<file path="src/rtl/pc_ctrl_pkg.sv">
// Shared definitions for the fetch PC controller: word size, FSM encodings and
// the saturating redirect counter helper.
package pc_ctrl_pkg;

  localparam int WORD_SIZE = 16;

  typedef enum logic [1:0] {
    ST_RUN     = 2'd0,
    ST_JR_WAIT = 2'd1,
    ST_HALTED  = 2'd2
  } pc_state_e;

  localparam logic [15:0] REDIRECT_MAX = 16'hFFFF;

  function automatic logic [15:0] sat_inc16(input logic [15:0] value);
    return (value == REDIRECT_MAX) ? value : value + 16'd1;
  endfunction

endpackage

</file>
<file path="src/rtl/pc_ctrl.sv">
// Fetch PC controller: static not-taken prediction, ID-stage branch/jump
// redirects, EX-resolved register jumps with a timeout, and a sticky halt.
module pc_ctrl
  import pc_ctrl_pkg::*;
#(
  parameter int                     WORD_SIZE  = pc_ctrl_pkg::WORD_SIZE,
  parameter logic [WORD_SIZE-1:0]   RESET_PC   = '0,
  parameter int                     JR_TIMEOUT = 4
) (
  input  logic                 clk,
  input  logic                 reset_n,
  input  logic                 stall,
  input  logic                 halt,
  input  logic                 id_valid,
  input  logic                 id_is_branch,
  input  logic                 id_cond,
  input  logic                 id_is_jump,
  input  logic [WORD_SIZE-1:0] id_target,
  input  logic                 id_is_jreg,
  input  logic                 ex_jr_valid,
  input  logic [WORD_SIZE-1:0] ex_target,
  output logic [WORD_SIZE-1:0] pc,
  output logic                 if_flush,
  output logic [1:0]           state,
  output logic [15:0]          redirect_cnt,
  output logic                 jr_err
);

  localparam int WW = (JR_TIMEOUT < 1) ? 1 : $clog2(JR_TIMEOUT + 1);
  localparam logic [WW-1:0] TIMEOUT_W = WW'(JR_TIMEOUT);

  logic [WORD_SIZE-1:0] pc_q, pc_d;
  logic [1:0]           state_q;
  pc_state_e            cur_state, state_d;
  logic [WW-1:0]        wait_q, wait_d;
  logic [15:0]          cnt_q, cnt_d;
  logic                 err_q, err_d;
  logic                 flush_c;
  logic                 id_taken;

  // Encoding 3 is unreachable but must behave as HALTED if it ever appears.
  always_comb begin
    if (state_q == 2'd3) cur_state = ST_HALTED;
    else                 cur_state = pc_state_e'(state_q);
  end

  assign id_taken = id_valid && ((id_is_branch && id_cond) || id_is_jump);

  // NOTE: every output of this block gets a default first so no path can
  // leave one unassigned and infer a latch.
  always_comb begin
    pc_d    = pc_q;
    state_d = cur_state;
    wait_d  = wait_q;
    cnt_d   = cnt_q;
    err_d   = err_q;
    flush_c = 1'b0;
    case (cur_state)
      ST_RUN: begin
        if (halt && id_valid) begin
          flush_c = 1'b1;
          state_d = ST_HALTED;
        end else if (stall) begin
          // Load-use hold: freeze and leave the ID instruction in place.
        end else if (id_valid && id_is_jreg) begin
          flush_c = 1'b1;
          state_d = ST_JR_WAIT;
          wait_d  = '0;
        end else if (id_taken) begin
          flush_c = 1'b1;
          pc_d    = id_target;
          cnt_d   = sat_inc16(cnt_q);
        end else begin
          pc_d = pc_q + WORD_SIZE'(1);
        end
      end
      ST_JR_WAIT: begin
        flush_c = 1'b1;
        if (ex_jr_valid) begin
          pc_d    = ex_target;
          cnt_d   = sat_inc16(cnt_q);
          state_d = ST_RUN;
        end else if (wait_q == TIMEOUT_W) begin
          err_d = 1'b1;
        end else begin
          wait_d = wait_q + WW'(1);
        end
      end
      default: begin
        flush_c = 1'b1;
      end
    endcase
  end

  // NOTE: sequential state uses non-blocking assignments so every register
  // samples the pre-edge values regardless of statement order.
  always_ff @(posedge clk or negedge reset_n) begin
    if (!reset_n) begin
      pc_q    <= RESET_PC;
      state_q <= ST_RUN;
      wait_q  <= '0;
      cnt_q   <= '0;
      err_q   <= 1'b0;
    end else begin
      pc_q    <= pc_d;
      state_q <= state_d;
      wait_q  <= wait_d;
      cnt_q   <= cnt_d;
      err_q   <= err_d;
    end
  end

  // The flush is combinational, so gate it with reset to keep it low while
  // reset is held even if the ID inputs request a redirect.
  assign if_flush     = flush_c & reset_n;
  assign pc           = pc_q;
  assign state        = state_q;
  assign redirect_cnt = cnt_q;
  assign jr_err       = err_q;

endmodule

</file>
<file path="config.mk">
export PLATFORM = asap7
export DESIGN_NAME = pc_ctrl
export DESIGN_NICKNAME = d
export VERILOG_FILES = /design/src/rtl/pc_ctrl_pkg.sv /design/src/rtl/pc_ctrl.sv
export SDC_FILE = /design/constraint.sdc
export NUM_CORES = 1
export LEC_CHECK = 0
export BUFFER_PORTS_ARGS = -buffer_cell BUFx2_ASAP7_75t_R
export CAP_MARGIN = 20
export CORE_AREA = 2.5 2.5 11.4 11.6
export CORNER = WC
export CTS_CLUSTER_SIZE = 8
export DETAILED_ROUTE_END_ITERATION = 10
export DIE_AREA = 0 0 13.9 14.1
export PLACE_DENSITY = 0.77
export RECOVER_POWER = 50
export REMOVE_ABC_BUFFERS = 1
export SETUP_SLACK_MARGIN = 40.0
export SLEW_MARGIN = 0
export SYNTH_ARGS = -nofsm -noshare
export SYNTH_HDL_FRONTEND = slang
export SYNTH_SLANG_ARGS = --single-unit
</file>
<file path="constraint.sdc">
# times in ps, capacitances in fF
create_clock -name clk -period 440 [get_ports clk]
set_input_delay 110 -clock clk [delete_from_list [all_inputs] [get_ports clk]]
set_output_delay 110 -clock clk [all_outputs]
set_load 2 [all_outputs]
</file>
Yosys cells after proc, flatten, opt, wreduce, memory -nomap -nowiden:

Index checks and enable logic that the tools add are counted.

* bits in registers: 38
* output and inout port bits: 36
* word-level logic and storage cells: 63
* bits of input ports: 42

* eq/ne operators: 12
* multiplexer cells: 30
* $add $sub $neg: 3
* bitwise gates (word level): 2
* reduce and logical (&&, ||, !) cells: 11

Operator list (number)
* two-way mux 16 bit: 11
* case mux 16 bit (2 select lines): 2
* adder 16 x 1 -> 16 bit (second input constant): 2
* == test 16 bit (second input constant): 1
* != test 2 bit (second input constant): 8
* two-way mux 3 bit: 5
* AND reduction 6 bit: 2
* two-way mux 2 bit: 5
* case mux 3 bit (2 select lines): 1
* two-way mux 1 bit: 5
* AND reduction 5 bit: 1
* logical AND 1 bit: 4
* case mux 2 bit (2 select lines): 1
* adder 3 x 1 -> 3 bit (second input constant): 1
* == test 3 bit (second input constant): 1
* AND reduction 3 bit: 1
* == test 2 x 1 -> 1 bit (second input constant): 1
* == test 2 bit (second input constant): 1
* zero test 2 bit: 1
* nonzero test 2 bit: 1
* AND 1 bit: 1
* logical OR 1 bit: 1
* NOT 1 bit: 1

Logic depth before layout (Yosys ltp):

Gate-level depths: netlist of the first run.

* word-level depth: 9
* mapped depth: 7
* gate-level depth less buffers: 5

Least setup slack after synthesis of the first run:

No wires, ideal clock.

* path type: register to register
* from: register pc_q[0] (netlist: pc[0])
* to: register pc_q[13] (netlist: pc[13])
* path slack: -38.1 ps
* stages on the path, launching flop included: 6
* arrival time: 438.3 ps
* path buffers: 0
* data required time: 400.2 ps
* clock period less this slack: 478.1 ps
* library setup time: 39.8 ps
* cell sequence: DFFASRHQNx1 -> OR5x2 -> OR4x1 -> OR4x1 -> OA211x2 -> OAI22x1

* longest elaborated chain between the ends: 6

Ends and longest elaborated chain
* start, declared: line pc_ctrl.sv:32 `logic [WORD_SIZE-1:0] pc_q, pc_d;`
* start signal, assigned: line pc_ctrl.sv:105 `pc_q <= pc_d;`
* adder 16 x 1 -> 16 bit: line pc_ctrl.sv:74 `pc_d = pc_q + WORD_SIZE'(1);`
* two-way mux 16 bit: line pc_ctrl.sv:69 `end else if (id_taken) begin`
* two-way mux 16 bit: line pc_ctrl.sv:65 `end else if (id_valid && id_is_jreg) begin`
* two-way mux 16 bit: line pc_ctrl.sv:63 `end else if (stall) begin`
* two-way mux 16 bit: line pc_ctrl.sv:60 `if (halt && id_valid) begin`
* case mux 16 bit (2 select lines): line pc_ctrl.sv:58 `case (cur_state)`

No other way between the ends. The select of a mux whose other input is x is not followed.
A chain may end at the register's enable or synchronous reset.

Worst setup path after layout of the first run:

* from: register state_q[1] (netlist: state[1])
* to: output if_flush

* longest elaborated chain between the ends: 5

Ends and longest elaborated chain
* start, declared: line pc_ctrl.sv:33 `logic [1:0] state_q;`
* start signal, assigned: line pc_ctrl.sv:106 `state_q <= state_d;`
* == test 2 bit: line pc_ctrl.sv:43 `if (state_q == 2'd3) cur_state = ST_HALTED;`
* two-way mux 2 bit *: line pc_ctrl.sv:43
* zero test 2 bit *: line pc_ctrl.sv:58
* two-way mux 1 bit *: line pc_ctrl.sv:58
* AND 1 bit *: line pc_ctrl.sv:115 `assign if_flush = flush_c & reset_n;`
* end, declared: line pc_ctrl.sv:23 `output logic if_flush,`

Mark *: on every way between the ends. The rest lies on a longest branch, timed or not.

==> flow_summary.yaml, run 1 <==
drt:
  avgRoutedWirePerCell_um: 2.06
  routed_wl_um: 1120
  drtPass1Iterations: 4
  vias: 3519
  drt_iter0_drc: 81
  ant_nets: 0
  vias_per_cell: 6.45
  drc_errors: 0
  m4_length_um: 142
  route.m3.wl_um: 565
  m2Wirelength_um: 357
worst_setup_path:
  critPathKind: "reg -> out"
  reg2reg_slack_ps: -7
  critPathRequiredTime_ps: 330
  crit_start: "state[1]"
  slowest_stage: "DFFASRHQNx1"
  start_kind: "flop"
  regToRegEndpoint: "redirect_cnt[14]"
  ff2ff_path_depth: 7
  r2r-start: "state[0]"
  max_stage_delay_ps: 104
  worstSetupEndpoint: "if_flush"
  endpoint_kind: "output pin"
  crit_fanout: 2
  arrival_ps: 345
  crit_chain: "NAND2x1 > BUFx3 > AO221x1 > AND2x2 > BUFx6f"
grt:
  grt_first_pass_wirelength_um: 1610
  grt_max_degree: 39
  first_global_vias: 3162
  grt_usage_pct: 6.40
  gr-total-overflow: 0
logic_synthesis:
  yosysSeqAreaShare_pct: 38.8
  yosysTopAreaCellShare_pct: 38.8
  yosys_warnings: 1
  yosys-top-cells-area: "DFFASRHQNx1 39%, XNOR2x2 6.9%, AO21x1 5.2%"
  yosysTopAreaCell: "DFFASRHQNx1"
  synth_comb_area_leader: "compound AO/OA/AOI/OAI gates"
  yosys.area_share.adder_pct: 0
  ys_types: 34
  synth_simple_gate_area_share_pct: 19.5
  syn_avg_cell_area_sq_um: 0.135
  netlist_area_sq_um: 37.1
  synth_cells: 275
  ys_ff_latch: 38
  synth_compound_area_share_pct: 25.8
  synth_xor_xnor_area_share_pct: 7.86
power:
  leakage_nw: 749
  clkPwrFrac_pct: 10.3
  intPower_uw: 241
  power.density_nw_per_um2: 6670
  ir_drop_mv: 2.46
  switchingPower_uw: 138
  pwr-share-seq_pct: 30.6
  report.power.total_uw: 380
  power_frac_comb_pct: 59.1
  p_sw_share_pct: 36.3
final_layout:
  areaGrowthSynthToFinish_pct: 53.6
  final_cells: 546
  final_common_cell: "BUFx2"
  nNetsFinal: 523
  drive_above_1_share_pct: 55.2
  finish.utilization_pct: 74.5
  antenna_cells: 0
  finalInstanceArea_sq_um: 57.0
  fillCellCount: 382
  final_cell_mix: "122 x BUFx2, 38 x DFFASRHQNx1, 38 x TIEHIx1, 31 x INVx1, 30 x BUFx3"
timing:
  fmax_mhz: 2200
  rsz0062_at_grt: "true"
  slew_headroom_pct: 45.2
  hold_viol_final: 0
  finalCriticalPeriod_ps: 455
  post-route-period-util_pct: 103
  drv_slew: 0
  timing.final.ws_setup_ps: -14.7
  final-setup-viol-count: 10
  finClkSkew_ps: 8.77
  hold_ws_ps: 56.6
  worst_slew_pin_slew_ps: 175
worst_hold_path:
  min_path_type: "in -> reg"
run:
  drv_cap: 0
clock_tree:
  cts_root_buf: "BUFx2"
  clock_latency_ps: 80
  cts_tree: "built"
  htreeDepth: 2
  cts_buffers: 5
  clk_pin_slew_ps: 55
  clockBufferDepth: 2
  cts.sinks: 38
run_status:
  status: "finished, violations left"
  violations: "setup timing"
floorplanning:
  die_area_sq_um: 196
  core_sq_um: 76.5
  die_width_um: 13.9
  ioPinCount: 78
  initial_utilization_pct: 48.5
  die_h_um: 14.1
  fp-row-count: 32
place:
  portBuffers: 77
  gp_congestion: 0.560
  post-dp-hpwl_um: 810
  dp.cells: 485
  dpl-instance-area_sq_um: 48.9
layout make-up:
class / instances / area, sq um / share of cell area (%)
timing repair buffer: 174 / 15.3 / 26.9
inverter: 44 / 2.30 / 4.04
multi-input combinational: 180 / 20.8 / 36.6
sequential: 38 / 14.4 / 25.3
clock buffer: 7 / 0.510 / 0.896
clock inverter: 1 / 0.0729 / 0.128
tap: 64 / 1.87 / 3.28
tie: 38 / 1.66 / 2.92
Yosys cell counts, drive strengths merged:
library cell	instances
INV	44
DFFASRHQN	38
AO21	22
XNOR2	18
OA21	15
NOR2	14
BUF	13
NAND2	11
AND2	9
AND3	9
AOI21	9
OR3	9
AO22	8
OR4	8
AO221	7
OR2	7
AND4	6
OA211	6
OAI21	5
OR5	4
AOI22	3
OAI22	3
AO32	2
AND5	1
AOI211	1
AOI221	1
OA31	1
TIEHI	1
through the flow:
stage | setup WS [ps] | setup TNS, ps
floorplan | -144 | -2073
global placement | 0.615 | 0
detailed placement | -4.37 | -8.48
CTS | -10.4 | -13.0
global route | -29.7 | -159
finish | -14.7 | -48.6
per-layer routing:
layer	share of wire, %	track usage, %	vias to the layer above
M1	-	-	1326
M2	32	12.6	1884
M3	50	12.8	259
M4	13	3.21	50
M5	5.2	2.57	0
M6	0	0	0
M7	0	0	-
repair_timing:
item,CTS,global route
gates resized for setup,42,86
gates cloned,2,0
setup buffers,15,36
setup endpoints to repair,41,58
hold buffers,0,0
pin swaps,32,26
endpoints found under the hold margin,0,0
flip-flops by register name, indices dropped and copies added, names as in the netlist:
register      flops
wait_q            3
jr_err            1
redirect_cnt     16
pc               16
state             2
worst max-delay path: cells and delay by family (launching register included):
kind	cells	cell delay, ps
flops	1	104
buf+inv	2	58
simple gates	2	55
compound gates	1	46
power by group through the flow:
stage          clock network (mW)  registers [mW]  logic (mW)
6_report                   0.0391           0.116       0.225
5_1_grt                    0.0421           0.118       0.234
4_1_cts                    0.0392           0.116       0.167
3_5_place_dp                    0           0.120       0.155
3_3_place_gp                    0           0.119       0.154
2_1_floorplan                   0           0.124      0.0937
worst min-delay path by stage:
stage / slack [ps] / depth (start not counted) / endpoint / from
3_5_place_dp: 81 / 1 / jr_err / jr_err
3_3_place_gp: 81 / 1 / jr_err / jr_err
5_1_grt: 49 / 3 / pc[1] / ex_target[1]
4_1_cts: 55 / 3 / pc[1] / ex_target[1]
6_report: 57 / 3 / pc[13] / ex_target[13]
2_1_floorplan: 78 / 1 / jr_err / jr_err
kinds of logic after synthesis:
group / after synthesis
compound gates: 83
simple gates: 78
buf+inv: 57
flops: 38
xor+xnor: 18
other cells: 1
Note: power is estimated with default switching activity, not from simulation.
==> run 2, diff against run 1 <==
CORE_AREA = 2.5 2.5 11.3 11.5   (was 2.5 2.5 11.4 11.6)
DIE_AREA = 0 0 13.8 14   (was 0 0 13.9 14.1)
PLACE_DENSITY = 0.75   (was 0.77)
clock period = 505 ps   (was 440 ps; I/O delays follow)
==> flow_summary.yaml, run 2 (same netlist as run 1, synthesis figures left out) <==
final_layout:
  drive_above_1_share_pct: 43.2
  final_cells: 485
  finalInstanceArea_sq_um: 48.8
  antenna_cells: 0
  final_cell_mix: "113 x BUFx2, 44 x INVx1, 38 x DFFASRHQNx1, 38 x TIEHIx1, 21 x AO21x1"
  areaGrowthSynthToFinish_pct: 31.5
  final_common_cell: "BUFx2"
  nNetsFinal: 462
drt:
  vias: 3159
  routed_wl_um: 987
  drtPass1Iterations: 5
  vias_per_cell: 6.51
  drc_errors: 0
  avgRoutedWirePerCell_um: 2.04
  drt_iter0_drc: 85
  ant_nets: 0
clock_tree:
  cts_tree: "built"
  clk_pin_slew_ps: 62
  htreeDepth: 2
  clockBufferDepth: 2
  cts.sinks: 38
  cts_buffers: 5
  cts_root_buf: "BUFx2"
  clock_latency_ps: 82
worst_hold_path:
  min_path_type: "in -> reg"
  min_to: "pc[1]"
  holdPathStages: 3
  hold_start: "ex_target[1]"
place:
  portBuffers: 77
  dpl-instance-area_sq_um: 46.6
  post-dp-hpwl_um: 772
  gp_congestion: 0.543
  dp.cells: 459
worst_setup_path:
  crit_fanout: 4
  critPathTopFamily: "compound AO/OA/AOI/OAI gates"
  start_kind: "primary input"
  reg2reg_slack_ps: 41
  crit_top_cell: "BUFx2"
  arrival_ps: 341
  r2r-start: "pc[0]"
  max_stage_delay_ps: 48
  ff2ff_path_depth: 5
  slowest_stage: "AO21x2"
  crit_chain: "BUFx2 > AO21x2 > AND2x4 > AO221x1 > AND2x2 > BUFx2"
  regToRegEndpoint: "pc[13]"
  critPathKind: "in -> out"
  critPathRequiredTime_ps: 379
  endpoint_kind: "output pin"
  worst-path-buf-inv: 2
timing:
  final-setup-viol-count: 0
  hold_ws_ps: 64.6
  worst_slew_pin_slew_ps: 259
  finClkSkew_ps: 9.86
  post-route-period-util_pct: 92.6
  rsz0062_at_grt: "true"
  finalCriticalPeriod_ps: 468
  slew_headroom_pct: 19.1
  drv_slew: 0
  fmax_mhz: 2140
  hold_viol_final: 0
grt:
  grt_max_degree: 39
  gr-total-overflow: 0
  grt_first_pass_wirelength_um: 1490
  first_global_vias: 2979
  grt_usage_pct: 5.96
floorplanning:
  core_sq_um: 75.6
  die_h_um: 14
  ioPinCount: 78
  die_width_um: 13.8
  die_area_sq_um: 193
  fp-row-count: 32
  initial_utilization_pct: 49.1
power:
  power.density_nw_per_um2: 5530
  ir_drop_mv: 1.59
  leakage_nw: 528
run_status:
  status: "completed"
run:
  drv_cap: 0
run 2: cell types whose count changed in the layout (fill, tap and decap cells not counted), sizes merged:
cell and change:
INV +2, BUF -62, OA211 -1
run 2: worst max-delay path by stage:
stage                          start               end  slack [ps]  cells after the start
final                     id_is_jump          if_flush          37                      6
after global routing        state[0]          state[0]          28                      4
after CTS                 id_is_jump          if_flush          30                      6
after detailed placement  id_is_jump          if_flush          22                      6
after global placement    id_is_jump          if_flush          24                      6
after floorplan             id_valid  redirect_cnt[14]         -79                      5
run 2: layout make-up:
type | count | area, sq um
inverter | 44 | 1.92
tap | 64 | 1.87
tie | 38 | 1.66
timing repair buffer | 114 | 8.51
multi-input combinational | 179 | 19.8
clock inverter | 3 | 0.248
fill | 436 | 26.8
clock buffer | 5 | 0.365
sequential | 38 | 14.4
run 2: per-layer routing:
| metal | track usage, % | routed length (um) | up-vias |
|---|---|---|---|
| M4 | 3.32 | 136 | 48 |
| M7 | 0 | 0 | - |
| M6 | 0 | 0 | 0 |
| M5 | 2.58 | 61 | 0 |
| M3 | 11.3 | 452 | 227 |
| M2 | 12.0 | 336 | 1682 |
| M1 | - | - | 1202 |
run 2: tightest hold or removal path, cell delays in order:
cell	delay, ps
BUFx2	24
AOI21x1	16
AOI22x1	14
run 2: power breakdown:
group          switching (mW)  total, mW  internal [mW]
registers              0.0166      0.104         0.0877
clock network          0.0251     0.0355         0.0104
logic                  0.0624      0.130         0.0671
total                   0.104      0.270          0.165
run 2: metrics by stage:
step | util (%) | worst slack (ps) | total power, mW | setup TNS (ps)
2_1_floorplan | - | -79.2 | 0.189 | -897
3_3_place_gp | 61.7 | 24.4 | 0.228 | 0
3_5_place_dp | 61.7 | 22.0 | 0.230 | 0
4_1_cts | 63.7 | 29.9 | 0.269 | 0
5_1_grt | 64.5 | 27.7 | 0.281 | 0
6_report | 64.5 | 37.4 | 0.270 | 0
run 2: repair_timing:
item,CTS,global route
setup endpoints to repair,9,8
hold buffers,0,0
pin swaps,2,6
setup buffers,11,7
gates resized for setup,1,5
==> run 3, diff against run 2 <==
clock period = 520 ps   (was 505 ps; I/O delays follow)
==> flow_summary.yaml, run 3 (same netlist as run 1, synthesis figures left out) <==
worst_setup_path:
  r2r-start: "pc[3]"
  critPathRequiredTime_ps: 390
  endpoint_kind: "output pin"
  crit_top_cell: "AND2x2"
  crit_chain: "BUFx2 > AO21x2 > AND2x2 > AO221x1 > AND2x2 > BUFx3"
  start_kind: "primary input"
  crit_start: "id_is_jump"
  crit_fanout: 4
  ff2ff_path_depth: 6
  slowest_stage: "AO21x2"
  max_stage_delay_ps: 47
  regToRegEndpoint: "pc[12]"
  reg2reg_slack_ps: 50
  arrival_ps: 344
  critPathKind: "in -> out"
  worstSetupEndpoint: "if_flush"
final_layout:
  final_common_cell: "BUFx2"
  areaGrowthSynthToFinish_pct: 29.7
  antenna_cells: 0
  final_cell_mix: "104 x BUFx2, 44 x INVx1, 38 x DFFASRHQNx1, 38 x TIEHIx1, 21 x AO21x1"
  finalInstanceArea_sq_um: 48.1
  drive_above_1_share_pct: 41.8
  final_cells: 475
  nNetsFinal: 452
  fillCellCount: 438
timing:
  worst_slew_pin_slew_ps: 255
  rsz0062_at_grt: "true"
  finClkSkew_ps: 9.01
  slew_headroom_pct: 20.2
  final-setup-viol-count: 0
  drv_slew: 0
  hold_viol_final: 0
  hold_ws_ps: 73.9
  finalCriticalPeriod_ps: 474
  setup_tns_ps: 0
  post-route-period-util_pct: 91.1
  fmax_mhz: 2110
place:
  portBuffers: 77
  post-dp-hpwl_um: 762
  gp_congestion: 0.552
  dpl-instance-area_sq_um: 46.3
  dp.cells: 455
floorplanning:
  die_h_um: 14
  die_area_sq_um: 193
  fp-row-count: 32
  initial_utilization_pct: 49.1
  ioPinCount: 78
  die_width_um: 13.8
  core_sq_um: 75.6
drt:
  ant_nets: 0
  drtPass1Iterations: 4
  drt_iter0_drc: 105
  drc_errors: 0
  avgRoutedWirePerCell_um: 2.07
  vias_per_cell: 6.69
  vias: 3180
  routed_wl_um: 983
power:
  report.power.total_uw: 269
  power.density_nw_per_um2: 5600
  ir_drop_mv: 1.48
  leakage_nw: 507
clock_tree:
  clock_latency_ps: 81
  cts_buffers: 5
  clk_pin_slew_ps: 58
  cts.sinks: 38
  clockBufferDepth: 2
  cts_tree: "built"
  htreeDepth: 2
  cts_root_buf: "BUFx2"
grt:
  grt_first_pass_wirelength_um: 1500
  grt_usage_pct: 5.93
  gr-total-overflow: 0
  first_global_vias: 2945
  grt_max_degree: 39
run:
  drv_cap: 0
worst_hold_path:
  min_path_type: "in -> reg"
run_status:
  status: "completed"
-- run 3: how the worst min path moves through the flow --
stage	start	to	slack [ps]	cells past startpoint
finish	ex_target[1]	pc[1]	74	3
CTS	ex_target[1]	pc[1]	72	3
global route	ex_target[1]	pc[1]	69	3
floorplan	jr_err	jr_err	78	1
detailed placement	jr_err	jr_err	80	1
global placement	jr_err	jr_err	81	1
-- run 3: final cells by class --
cell class,count,area (sq um),area share (%)
Tie cell,38,1.66,3.45
Inverter,44,1.92,4.00
Clock inverter,1,0.0875,0.182
Tap cell,64,1.87,3.88
Timing Repair Buffer,103,7.57,15.7
Clock buffer,7,0.744,1.55
Multi-Input combinational cell,180,19.9,41.3
Sequential cell,38,14.4,29.9
-- run 3: worst max-delay path, delay by kind of cell --
kind	cells	cell delay, ps
AO/OA/AOI/OAI	2	89
buffers and inverters	2	57
AND/OR/NAND/NOR	2	67
-- run 3: report_power, final --
| part | internal [mW] | total, mW | switching (mW) |
|---|---|---|---|
| Clock | 0.0199 | 0.0429 | 0.0230 |
| Combinational | 0.0641 | 0.125 | 0.0604 |
| Sequential | 0.0852 | 0.101 | 0.0161 |
| Total | 0.169 | 0.269 | 0.0995 |
-- run 3: timing repair --
| action | CTS | global route |
|---|---|---|
| setup buffers | 6 | 5 |
| cloned | 0 | 1 |
| hold buffers | 0 | 0 |
| pin swaps | 0 | 1 |
| endpoints found under the setup margin | 2 | 4 |
| gates resized for setup | 1 | 1 |
-- run 3: routing by layer --
metal | track usage, % | wire length (um)
M2 | 12.5 | 350
M3 | 11.0 | 442
M5 | 2.66 | 62
M4 | 2.92 | 127
M7 | 0 | 0
M6 | 0 | 0
-- run 3: metrics by stage --
stage	setup slack, ps	utilization [%]
2_1_floorplan	-68.0	-
3_3_place_gp	31.5	61.3
3_5_place_dp	29.9	61.3
4_1_cts	37.6	63.0
5_1_grt	38.5	63.7
6_report	46.2	63.7
